--- config.mk ---
export PLATFORM = ihp-sg13g2
export DESIGN_NAME = load_store_unit
export DESIGN_NICKNAME = d
export VERILOG_FILES = /design/src/rtl/lsu_pkg.sv /design/src/rtl/lsu_lane_align.sv /design/src/rtl/load_store_unit.sv
export SDC_FILE = /design/constraint.sdc
export NUM_CORES = 1
export LEC_CHECK = 0
export ABC_AREA = 1
export ABC_CLOCK_PERIOD_IN_PS = 1800
export BUFFER_PORTS_ARGS = -buffer_cell sg13g2_buf_2
export CAP_MARGIN = 20
export CELL_PAD_IN_SITES_DETAIL_PLACEMENT = 1
export CELL_PAD_IN_SITES_GLOBAL_PLACEMENT = 1
export CORE_MARGIN = 25
export CORE_UTILIZATION = 44
export DETAILED_ROUTE_END_ITERATION = 8
export PLACE_DENSITY_LB_ADDON = 0.1
export SETUP_SLACK_MARGIN = 0.15
export SYNTH_ARGS = -nofsm -noshare
export SYNTH_HDL_FRONTEND = slang
export SYNTH_SLANG_ARGS = --single-unit
--- constraint.sdc ---
create_clock -name clk -period 1.8 [get_ports clk]
set_input_delay 0.18 -clock clk [delete_from_list [all_inputs] [get_ports clk]]
set_output_delay 0.18 -clock clk [all_outputs]
set_load 0.01 [all_outputs]
--- src/rtl/lsu_pkg.sv ---
// Shared constants, state encodings and the alignment-check helper for the
// load/store unit.
package lsu_pkg;

    localparam logic [1:0] SZ_BYTE = 2'b00;
    localparam logic [1:0] SZ_HALF = 2'b01;
    localparam logic [1:0] SZ_WORD = 2'b10;
    localparam logic [1:0] SZ_ILL  = 2'b11;

    localparam logic [1:0] IDLE = 2'b00;
    localparam logic [1:0] WAIT = 2'b01;
    localparam logic [1:0] DONE = 2'b10;

    localparam int TIMEOUT_MAX = 255;
    localparam int CNT_W       = $clog2(TIMEOUT_MAX + 1);

    // Illegal size is treated as misaligned so both share the error path.
    function automatic logic is_misaligned(input logic [1:0] size, input logic [1:0] off);
        logic bad;
        case (size)
            SZ_BYTE: bad = 1'b0;
            SZ_HALF: bad = off[0];
            SZ_WORD: bad = (off != 2'b00);
            default: bad = 1'b1;
        endcase
        return bad;
    endfunction

endpackage

--- src/rtl/lsu_lane_align.sv ---
// Combinational byte-lane steering: store-side enables/replication and
// load-side extraction with sign or zero extension.
module lsu_lane_align
    import lsu_pkg::*;
(
    input  logic [1:0]  st_size,
    input  logic [1:0]  st_off,
    input  logic [31:0] wdata,
    output logic [3:0]  be,
    output logic [31:0] wdata_rep,
    input  logic [1:0]  ld_size,
    input  logic [1:0]  ld_off,
    input  logic        sign_ext,
    input  logic [31:0] mem_rdata,
    output logic [31:0] ld_data
);

    logic [15:0] lane_s;

    // Store path: enables and lane-replicated write data
    always_comb begin
        be        = 4'b0000;
        wdata_rep = 32'h0000_0000;
        case (st_size)
            SZ_BYTE: begin
                be        = 4'b0001 << st_off;
                wdata_rep = {4{wdata[7:0]}};
            end
            SZ_HALF: begin
                be        = st_off[1] ? 4'b1100 : 4'b0011;
                wdata_rep = {2{wdata[15:0]}};
            end
            SZ_WORD: begin
                be        = 4'b1111;
                wdata_rep = wdata;
            end
            default: begin
                be        = 4'b0000;
                wdata_rep = 32'h0000_0000;
            end
        endcase
    end

    // Load path: shift addressed lane down, then extend
    always_comb begin
        lane_s  = 16'(mem_rdata >> {ld_off, 3'b000});
        ld_data = 32'h0000_0000;
        case (ld_size)
            SZ_BYTE: ld_data = {{24{sign_ext & lane_s[7]}}, lane_s[7:0]};
            SZ_HALF: ld_data = {{16{sign_ext & lane_s[15]}}, lane_s};
            SZ_WORD: ld_data = mem_rdata;
            default: ld_data = 32'h0000_0000;
        endcase
    end

endmodule

--- src/rtl/load_store_unit.sv ---
// Data-memory access stage: issues one bus transaction per load/store, stalls
// the pipeline while it is outstanding, and returns aligned load data.
module load_store_unit
    import lsu_pkg::*;
#(
    parameter int TIMEOUT = 16
) (
    input  logic        clk,
    input  logic        rst,
    input  logic        req,
    input  logic        we,
    input  logic [1:0]  size,
    input  logic        sign_ext,
    input  logic [31:0] addr,
    input  logic [31:0] wdata,
    output logic        stall,
    output logic        done,
    output logic        err,
    output logic [31:0] rdata,
    output logic        mem_req,
    output logic        mem_we,
    output logic [29:0] mem_addr,
    output logic [3:0]  mem_be,
    output logic [31:0] mem_wdata,
    input  logic [31:0] mem_rdata,
    input  logic        mem_ack
);

    logic [1:0]       state_r;
    logic [CNT_W-1:0] cnt_r;
    logic [1:0]       size_r;
    logic [1:0]       off_r;
    logic             sext_r;
    logic [3:0]       be_s;
    logic [31:0]      wdata_rep_s;
    logic [31:0]      ld_data_s;
    logic             bad_s;
    logic             timeout_s;

    lsu_lane_align u_align (
        .st_size   (size),
        .st_off    (addr[1:0]),
        .wdata     (wdata),
        .be        (be_s),
        .wdata_rep (wdata_rep_s),
        .ld_size   (size_r),
        .ld_off    (off_r),
        .sign_ext  (sext_r),
        .mem_rdata (mem_rdata),
        .ld_data   (ld_data_s)
    );

    // Request decode, timeout detect and pipeline stall
    always_comb begin
        bad_s     = is_misaligned(size, addr[1:0]);
        timeout_s = (cnt_r == CNT_W'(TIMEOUT - 1));
        if (state_r == WAIT) begin
            stall = 1'b1;
        end else if (state_r == IDLE) begin
            stall = req;
        end else begin
            stall = 1'b0;
        end
    end

    // FSM, request capture, timeout counter and registered outputs
    always_ff @(posedge clk) begin
        if (rst) begin
            state_r   <= IDLE;
            cnt_r     <= {CNT_W{1'b0}};
            size_r    <= 2'b00;
            off_r     <= 2'b00;
            sext_r    <= 1'b0;
            done      <= 1'b0;
            err       <= 1'b0;
            rdata     <= 32'h0000_0000;
            mem_req   <= 1'b0;
            mem_we    <= 1'b0;
            mem_addr  <= 30'h0000_0000;
            mem_be    <= 4'b0000;
            mem_wdata <= 32'h0000_0000;
        end else begin
            case (state_r)
                IDLE: begin
                    if (req && bad_s) begin
                        state_r <= DONE;
                        done    <= 1'b1;
                        err     <= 1'b1;
                        rdata   <= 32'h0000_0000;
                    end else if (req) begin
                        state_r   <= WAIT;
                        cnt_r     <= {CNT_W{1'b0}};
                        size_r    <= size;
                        off_r     <= addr[1:0];
                        sext_r    <= sign_ext;
                        mem_req   <= 1'b1;
                        mem_we    <= we;
                        mem_addr  <= addr[31:2];
                        mem_be    <= be_s;
                        mem_wdata <= wdata_rep_s;
                    end else begin
                        state_r <= IDLE;
                    end
                end
                WAIT: begin
                    // An ack in the timeout cycle still completes cleanly.
                    if (mem_ack && mem_req) begin
                        state_r <= DONE;
                        mem_req <= 1'b0;
                        done    <= 1'b1;
                        err     <= 1'b0;
                        rdata   <= mem_we ? 32'h0000_0000 : ld_data_s;
                    end else if (timeout_s) begin
                        state_r <= DONE;
                        mem_req <= 1'b0;
                        done    <= 1'b1;
                        err     <= 1'b1;
                        rdata   <= 32'h0000_0000;
                    end else begin
                        cnt_r <= cnt_r + {{(CNT_W-1){1'b0}}, 1'b1};
                    end
                end
                DONE: begin
                    state_r <= IDLE;
                    done    <= 1'b0;
                    err     <= 1'b0;
                end
                default: begin
                    state_r <= IDLE;
                    done    <= 1'b0;
                    err     <= 1'b0;
                    mem_req <= 1'b0;
                end
            endcase
        end
    end

endmodule
==> After elaboration in Yosys (flattened, before gate mapping) <==
Cells that the tools add are included.
{ "totals": {"output_inout_bits": 103, "memories": 0, "latchBits": 0, "romBits": 0, "word_cells": 78, "in_bits": 104, "ramBits": 0, "ff_bits": 117} }
{ "op_classes": {"div_mod_pow": 0, "n_reduce_logical": 12, "n_shift": 2, "mul": 0, "bitwise": 4, "eq_ne": 13, "order_cmp": 0, "n_mux": 33, "n_addsub": 1} }
{ "ops": {"columns": ["op", "count"], "rows": [
  ["32-bit one-hot mux with 3 select lines", 2],
  ["32-bit 2-to-1 mux", 4],
  ["32-bit one-hot mux with 2 select lines", 1],
  ["8-bit 2-to-1 mux", 4],
  ["32-bit by 5-bit >> shifter with 16-bit output", 1],
  ["8-bit one-hot mux with 2 select lines", 1],
  ["4-bit one-hot mux with 3 select lines", 1],
  ["1-bit 2-to-1 mux", 11],
  ["8-bit by 1-bit adder with 8-bit output (second input constant)", 1],
  ["8-bit by 4-bit == test with 1-bit output (second input constant)", 1],
  ["2-bit != test (second input constant)", 4],
  ["2-bit by 1-bit == test with 1-bit output (second input constant)", 3],
  ["2-bit == test (second input constant)", 3],
  ["2-bit zero test", 3],
  ["2-bit 2-to-1 mux", 3],
  ["1-bit one-hot mux with 3 select lines", 2],
  ["3-bit AND reduction", 2],
  ["5-bit AND reduction", 1],
  ["4-bit 2-to-1 mux", 1],
  ["1-bit one-hot mux with 2 select lines", 2],
  ["2-bit one-hot mux with 2 select lines", 1],
  ["4-bit AND reduction", 1],
  ["2-bit nonzero test", 2],
  ["1-bit by 2-bit left shift with 4-bit output (first input constant)", 1],
  ["other kinds (6)", 9]
]} }

==> Longest topological paths before layout <==
Gate-level depths: netlist of run 1.
{ "logic_depth": {"depth_word": 6, "ltp_mapped": 13} }

==> Cells and area by module <==
From an unflattened synthesis of run 1, not the netlist that was laid out.
{ "hier_totals": {"cells_unflattened": 824, "area_unflattened_um2": 11925.7} }
{ "modules_own_cells": {"columns": ["module", "area_per_inst_um2", "instances", "cells_per_inst", "seq_area_each_um2"], "rows": [
  ["load_store_unit", 9601.8, 1, 552, 5731.7],
  ["lsu_lane_align", 2323.9, 1, 272, 0.0]
]} }

==> Worst setup path after synthesis of run 1 <==
Ideal clock, no wire load.
{ "synth_path": {"path_kind": "register to register", "start": "reg cnt_r[0]", "end": "reg rdata[16]", "setup_ps": 132, "period_less_slack_ps": 1066, "t_arrival_ps": 934, "path_stages_with_launch": 12, "required_ps": 1668, "path_slack_ps": 734, "path_cell_list": "dfrbpq_1 nand2_2 nor2_2 nand2_2 inv_2 nand2_2 nand2_2 nand3b_1 buf_8 buf_16 nand2_2 a21oi_2"} }
{ "synth_between": {"elab_chain_len": 3} }
{ "synth_lines": {"columns": ["item", "line", "rtl"], "rows": [
  ["from (decl)", "load_store_unit.sv:30", "logic [CNT_W-1:0] cnt_r;"],
  ["from (signal assigned)", "load_store_unit.sv:70", "cnt_r <= {CNT_W{1'b0}};"],
  ["from (signal assigned)", "load_store_unit.sv:92", "cnt_r <= {CNT_W{1'b0}};"],
  ["from (signal assigned)", "load_store_unit.sv:120", "cnt_r <= cnt_r + {{(CNT_W-1){1'b0}}, 1'b1};"],
  ["8-bit by 4-bit == test with 1-bit output", "load_store_unit.sv:56", "timeout_s = (cnt_r == CNT_W'(TIMEOUT - 1));"],
  ["3-bit by 2-bit != test with 1-bit output (no line)", null, null],
  ["3-bit AND reduction (no line)", null, null],
  ["to (signal assigned)", "load_store_unit.sv:112", "rdata <= mem_we ? 32'h0000_0000 : ld_data_s;"],
  ["to (decl)", "load_store_unit.sv:19", "output logic [31:0] rdata,"]
]} }
Every way passes these cells.
A chain may end at the register's enable or synchronous reset.

==> Worst setup path in the final report of run 1 <==
{ "layout_path": {"start": "reg state_r[0]", "end": "reg rdata[7]"} }
{ "layout_between": {"elab_chain_len": 3, "elab_cells_between_ends": 7, "cone_classes": "eq/ne: 3; mux: 1; reduce/logical: 3"} }
{ "layout_lines": {"columns": ["item", "line", "rtl"], "rows": [
  ["from (decl)", "load_store_unit.sv:29", "logic [1:0] state_r;"],
  ["from (signal assigned)", "load_store_unit.sv:69", "state_r <= IDLE;"],
  ["from (signal assigned)", "load_store_unit.sv:86", "state_r <= DONE;"],
  ["from (signal assigned)", "load_store_unit.sv:91", "state_r <= WAIT;"],
  ["2-bit by 1-bit == test with 1-bit output or 2-bit zero test (tied branches)", "load_store_unit.sv:83", "case (state_r)"],
  ["3-bit by 2-bit != test with 1-bit output (no line) (tied with other cells)", null, null],
  ["3-bit AND reduction (no line)", null, null]
]} }
Several ways; a longest one is shown, not always the timed one.

==> reports/metrics.yaml, run 1 <==
status: "complete, but fails checks"
violations: "fanout limit"
initial_core_util_pct: 45.5
ios: 207
clock_sinks: 117
fin_ws_ns: 0.387
cts_buffers: 49
yosys.area.top_type_share_pct: 48.6
max_freq_mhz: 708
yosysTopAreaCell: "dfrbpq_1"
dieArea_sq_um: 45700
arrival_ns: 1.65
dr.first_iter.drc_count: 235
cts_tree: "built"
postCtsResizedCells: 0
worst_pin_slew_ns: 0.305
syn_area_sq_um: 11800
multi_input_area_sq_um: 4740
avgViaCountPerCell: 5.23
synth.distinct_cells: 28
layout_commonest_cell: "buf_2"
grt_start_max_net_pins: 17
area_growth_pct: 35.9
grt_pass1_wl_um: 48000
drc: 0
ir_drop_v: 0.00501
io_buffers: 206
antenna_found_initial: 0
hold_path_end: "mem_addr[14]$_SDFFE_PP0P_"
wire_per_inst_um: 26.7
finalSetupViolCount: 0
hp-class: "primary input to flip-flop"
grt_pass1_vias: 6739
worstSkewPairLatency_ns: 0.37
seqCellArea_sq_um: 5730
pre_cts_ws_ns: 0.296
r2r_start: "state_r[0]$_SDFFE_PP0P_"
nets: 1306
hold_viol_final: 0
synth_seq_cells: 117
clkTransAtPathRegs_ns: 0.02
n_antenna_cell: 0
clk_path_buf_depth: 3
ant_nets: 0
core_area_sq_um: 25900
drv_cap: 0
final_cell_mix: "buf_2 (210), nand2_1 (140), dfrbpq_1 (117), tiehi (117), a21oi_1 (108)"
critPathCaptureType: "flip-flop"
fp-row-count: 42
synth_area_leaders: "dfrbpq_1 (49%), nand2_1 (8.6%), a21oi_1 (8.3%)"
drive_gt1_share_pct: 27.9
rsz0062_at_grt: "false"
syn_inst: 796
fp.dieW_um: 214
worstPathRequired_ns: 2.04
max_slew_margin_pct: 87.8
htree_levels: 5
grt_overflow_total: 0
routed_wl_um: 32300
dr_total_vias: 6330
grt_usage_pct: 9.36
crit_type: "flip-flop to flip-flop"
utilization_pct: 61.8
min-delay-start: "addr[16]"
r2r-end: "rdata[7]$_SDFFE_PP0P_"
finalPower_w: 0.00826
reg2reg_setup_slack_ns: 0.39
yosys_warnings: 1
final.fill_count: 1817
skew_ns: 0.00640
dpl.hpwl_um: 26000
finalCriticalPeriod_ns: 1.41
cts-root-buf: "buf_8"
cp_max_fo: 8
leakage_nw: 596
p_per_area_nw_per_um2: 516
seq_area_frac_synth_pct: 48.6
finalCritPeriodShare_pct: 78.5
crit_path_start_kind: "flip-flop"
die_h_um: 214
dr.pass1.iters: 4
slew_viol_final: 0
tap_cells: 0
gp_congestion: 0.601
holdPathStages: 3
drv_fanout: 1
rr_worst_depth: 10
syn_avg_cell_area_sq_um: 14.8
setup_tns_ns: 0
-- stage by stage --
step | instances | hold WS, ns | instance area (sq um)
after floorplan | 912 | 0.266 | 12600
final | 1211 | 0.0199 | 16000
after global placement | 1142 | 0.275 | 14300
after global routing | 1211 | 0.000523 | 16000
after CTS | 1203 | 0.000942 | 15900
after detailed placement | 1142 | 0.279 | 14300
-- where the power goes --
part | switching, W | internal (W) | total, W
Combinational | 0.000506 | 0.000296 | 0.000802
Clock | 0.00104 | 0.00265 | 0.00369
Sequential | 0.0000547 | 0.00371 | 0.00377
Total | 0.00160 | 0.00666 | 0.00826
-- flip-flops by register name, indices dropped and copies added, names as in the netlist --
name / count
mem_wdata: 32
mem_we: 1
mem_be: 4
state_r: 2
size_r: 2
cnt_r: 8
off_r: 2
mem_addr: 30
err: 1
sext_r: 1
rdata: 32
done: 1
mem_req: 1
-- routing by layer --
metal	up-vias	wire, um	GRT usage (%)	share of wire [%]
Metal1	3392	-	-	-
Metal2	2868	17600	23.3	54
Metal3	68	14200	15.1	44
Metal4	2	467	0	1.4
Metal5	-	17	0	0.053
-- final cells by class --
cell class	count	share of cell area, %
Clock inverter	11	0.374
Multi-Input combinational cell	526	29.6
Tie cell	117	5.30
Clock buffer	49	9.39
Inverter	96	3.50
Sequential cell	117	35.8
Timing Repair Buffer	295	16.1
-- repair_timing --
item,CTS,global route
endpoints found under the hold margin,3,4
setup endpoints to repair,0,2
hold buffers,1,4
setup buffers,0,4
-- worst max path at each step --
stage                             end                    start  slack (ns)  depth (start not counted)
4_1_cts        rdata[26]$_SDFFE_PP0P_    off_r[0]$_SDFFE_PP0P_        0.28                          9
3_3_place_gp    rdata[3]$_SDFFE_PP0P_                  size[1]        0.36                         12
6_report        rdata[7]$_SDFFE_PP0P_  state_r[0]$_SDFFE_PP0P_        0.39                         10
2_1_floorplan  rdata[16]$_SDFFE_PP0P_    cnt_r[0]$_SDFFE_PP0P_        0.73                         11
5_1_grt        rdata[26]$_SDFFE_PP0P_    off_r[0]$_SDFFE_PP0P_        0.23                         10
3_5_place_dp    rdata[3]$_SDFFE_PP0P_                  size[1]        0.30                         12
-- cells in the mapped netlist --
master    instances
nand2b_1          2
buf_8             6
tiehi             1
buf_2            18
nor2_1           41
nor2_2            5
inv_8             2
inv_1            89
nor2b_2           1
nor2b_1           5
a21oi_2          29
o21ai_1          96
nor3_1           14
nand3b_1          8
a22oi_1           9
inv_4             1
nand2_2          35
nor4_1            1
buf_16            3
a21oi_1         108
nand2_1         140
inv_2             4
buf_1            15
a221oi_1          1
nand3_1          30
buf_4            14
dfrbpq_1        117
nor3_2            1
-- kinds of logic (layout without fill, tap and decap cells) --
| group | count (synthesis) | in the layout | synth area share [%] |
|---|---|---|---|
| and+or+nand+nor | 283 | 283 | 20.0 |
| buffers and inverters | 152 | 451 | 11.1 |
| DFF | 117 | 117 | 48.6 |
| other | 1 | 117 | 0.0616 |
| AOI/OAI and AO/OA | 243 | 243 | 20.2 |
-- worst max-delay path, cell delays in order (launching register included) --
cell,delay (ns)
dfrbpq_1,0.20
inv_1,0.08
nor2_1,0.09
inv_1,0.07
nor2_2,0.06
nand2_2,0.11
nand3b_1,0.06
buf_1,0.17
buf_1,0.28
nand2_2,0.09
a21oi_2,0.07
Power figures use the tool's default switching activity.
==> run 2: changes to the inputs <==
ABC_CLOCK_PERIOD_IN_PS = 1200   (was 1800)
CORE_UTILIZATION = 37   (was 44)
clock period = 1.2 ns   (was 1.8 ns; I/O delays follow)
==> run 2 against run 1 <==
  * The run ends with fanout limit, setup timing unresolved
  * Clock skew is 0.0029 ns higher
  * First-iteration DRC count is 55% higher
  * Critical path depth is 3 higher
  * Count of clock-buffer cells in the layout is 1 higher
  * Utilization is 0.64 points higher
  * Non-clock buffer count is 138 higher
  * Combinational power is 150% higher
==> reports/metrics.yaml, run 2 (synthesis results as in run 1) <==
max_freq_mhz: 780
rr_worst_depth: 13
finalCriticalPeriod_ns: 1.28
grt_overflow_total: 0
antenna_found_initial: 0
drc: 0
crit_path_start_kind: "flip-flop"
dr.first_iter.drc_count: 365
grt_pass1_vias: 7512
wire_per_inst_um: 28.6
dr_total_vias: 7040
fin_cells: 1350
endpoint: "cnt_r[3]$_SDFFE_PP0P_"
routed_wl_um: 38600
leakage_nw: 759
clock_sinks: 117
dr.pass1.iters: 4
tap_cells: 0
r2r_start: "cnt_r[1]$_SDFFE_PP0P_"
worstSkewPairLatency_ns: 0.37
grt_start_max_net_pins: 17
dpl.hpwl_um: 27500
layout_commonest_cell: "buf_2"
htree_levels: 5
fp-row-count: 46
crit_start: "cnt_r[1]$_SDFFE_PP0P_"
finalCritPeriodShare_pct: 107
worstPathRequired_ns: 1.45
clk_path_buf_depth: 3
slew_viol_final: 0
grt_usage_pct: 9.43
crit_type: "flip-flop to flip-flop"
hold_viol_final: 0
drive_gt1_share_pct: 35.9
clkTransAtPathRegs_ns: 0.03
gp_congestion: 0.582
finalSetupViolCount: 5
pre_cts_ws_ns: -0.0752
reg2reg_setup_slack_ns: -0.08
violations: "fanout limit, setup timing"
finalPower_w: 0.0133
ant_nets: 0
p_per_area_nw_per_um2: 688
avgViaCountPerCell: 5.21
p_sw_w: 0.00270
worst_pin_slew_ns: 0.287
die_h_um: 229
drv_fanout: 1
grt_pass1_wl_um: 54700
ios: 207
clkPwrFrac_pct: 42.5
placed_cells: 1177
cp_max_fo: 2
whs_ns: 0.0143
fp.dieW_um: 229
drv_cap: 0
reg.largest.list: "mem_wdata x32, rdata x32, mem_addr x30"
p_seq_share_pct: 42.6
rsz0062_at_grt: "true"
n_antenna_cell: 0
max_slew_margin_pct: 88.6
internal_power_w: 0.0106
fin_ws_ns: -0.0823
core_area_sq_um: 30900
dieArea_sq_um: 52200
io_buffers: 206
setup_tns_ns: -0.178
cts_tree: "built"
cts_buffers: 49
hp-class: "primary input to flip-flop"
final_cell_mix: "buf_2 (228), tiehi (117), dfrbpq_1 (112), nand2_1 (109)"
ir_drop_v: 0.0119
status: "complete, but fails checks"
switching_share_pct: 20.3
critPathCaptureType: "flip-flop"
skew_ns: 0.00932
arrival_ns: 1.53
initial_core_util_pct: 38.2
nets: 1444
combPwrFrac_pct: 14.9
cts-root-buf: "buf_8"
r2r-end: "cnt_r[3]$_SDFFE_PP0P_"
area_growth_pct: 63.6
run 2: changes by cell type in the layout (fill, tap and decap cells not counted), sizes merged:
cell | previous run | this run
dlygate4sd3 | 5 | 58
buf | 339 | 425
run 2: critical path: stages, from the launching register on:
cell and delay (ns):
dfrbpq_2 0.18, nand2_2 0.06, nor2_2 0.09, buf_2 0.10, buf_1 0.06, buf_1 0.06
buf_1 0.06, buf_1 0.07, buf_1 0.09, buf_1 0.10, buf_2 0.09, buf_1 0.08
a21oi_2 0.06, nor2_2 0.05
run 2: metrics by stage:
stage	cell area (sq um)	utilization, %
3_5_place_dp	14900	48.2
5_1_grt	19300	62.5
4_1_cts	18100	58.7
6_report	19300	62.5
2_1_floorplan	12600	-
3_3_place_gp	14900	48.2
run 2: worst min path at each step:
stage                               from                          to  depth (start not counted)
2_1_floorplan                   wdata[3]   mem_wdata[3]$_SDFFE_PP0P_                          2
3_3_place_gp   mem_addr[13]$_SDFFE_PP0P_   mem_addr[13]$_SDFFE_PP0P_                          2
3_5_place_dp   mem_addr[26]$_SDFFE_PP0P_   mem_addr[26]$_SDFFE_PP0P_                          2
4_1_cts                        wdata[12]  mem_wdata[28]$_SDFFE_PP0P_                          3
5_1_grt                        wdata[12]  mem_wdata[28]$_SDFFE_PP0P_                          3
6_report                       wdata[12]  mem_wdata[28]$_SDFFE_PP0P_                          3
run 2: area by class of cell:
| type | instances | area (sq um) |
|---|---|---|
| Clock buffer | 50 | 1510 |
| Clock inverter | 11 | 59.9 |
| Fill cell | 2052 | 11600 |
| Inverter | 96 | 591 |
| Multi-Input combinational cell | 526 | 5000 |
| Sequential cell | 117 | 5740 |
| Tie cell | 117 | 849 |
| Timing Repair Buffer | 433 | 5530 |
run 2: metal layers:
metal | share of wire, % | routed length, um | vias to the layer above | global-route usage (%)
Metal5 | 0.044 | 17 | - | 0
Metal3 | 41 | 15700 | 119 | 14.4
Metal4 | 1.7 | 658 | 2 | 0
Metal2 | 57 | 22200 | 3235 | 24.4
Metal1 | - | - | 3684 | -
run 2: power by group through the flow:
stage          Sequential, W  Combinational, W  Clock, W
6_report             0.00566           0.00197   0.00564
5_1_grt              0.00568           0.00214   0.00591
4_1_cts              0.00566           0.00166   0.00568
3_5_place_dp         0.00569           0.00132         0
3_3_place_gp         0.00569           0.00130         0
2_1_floorplan        0.00571          0.000763         0
run 2: timing repair:
item | 4_1_cts | 5_1_grt
setup endpoints to repair | 107 | 103
endpoints found under the hold margin | 54 | 0
hold buffers | 58 | 0
setup buffers | 30 | 24
gates resized for setup | 79 | 110
pin swaps | 14 | 46
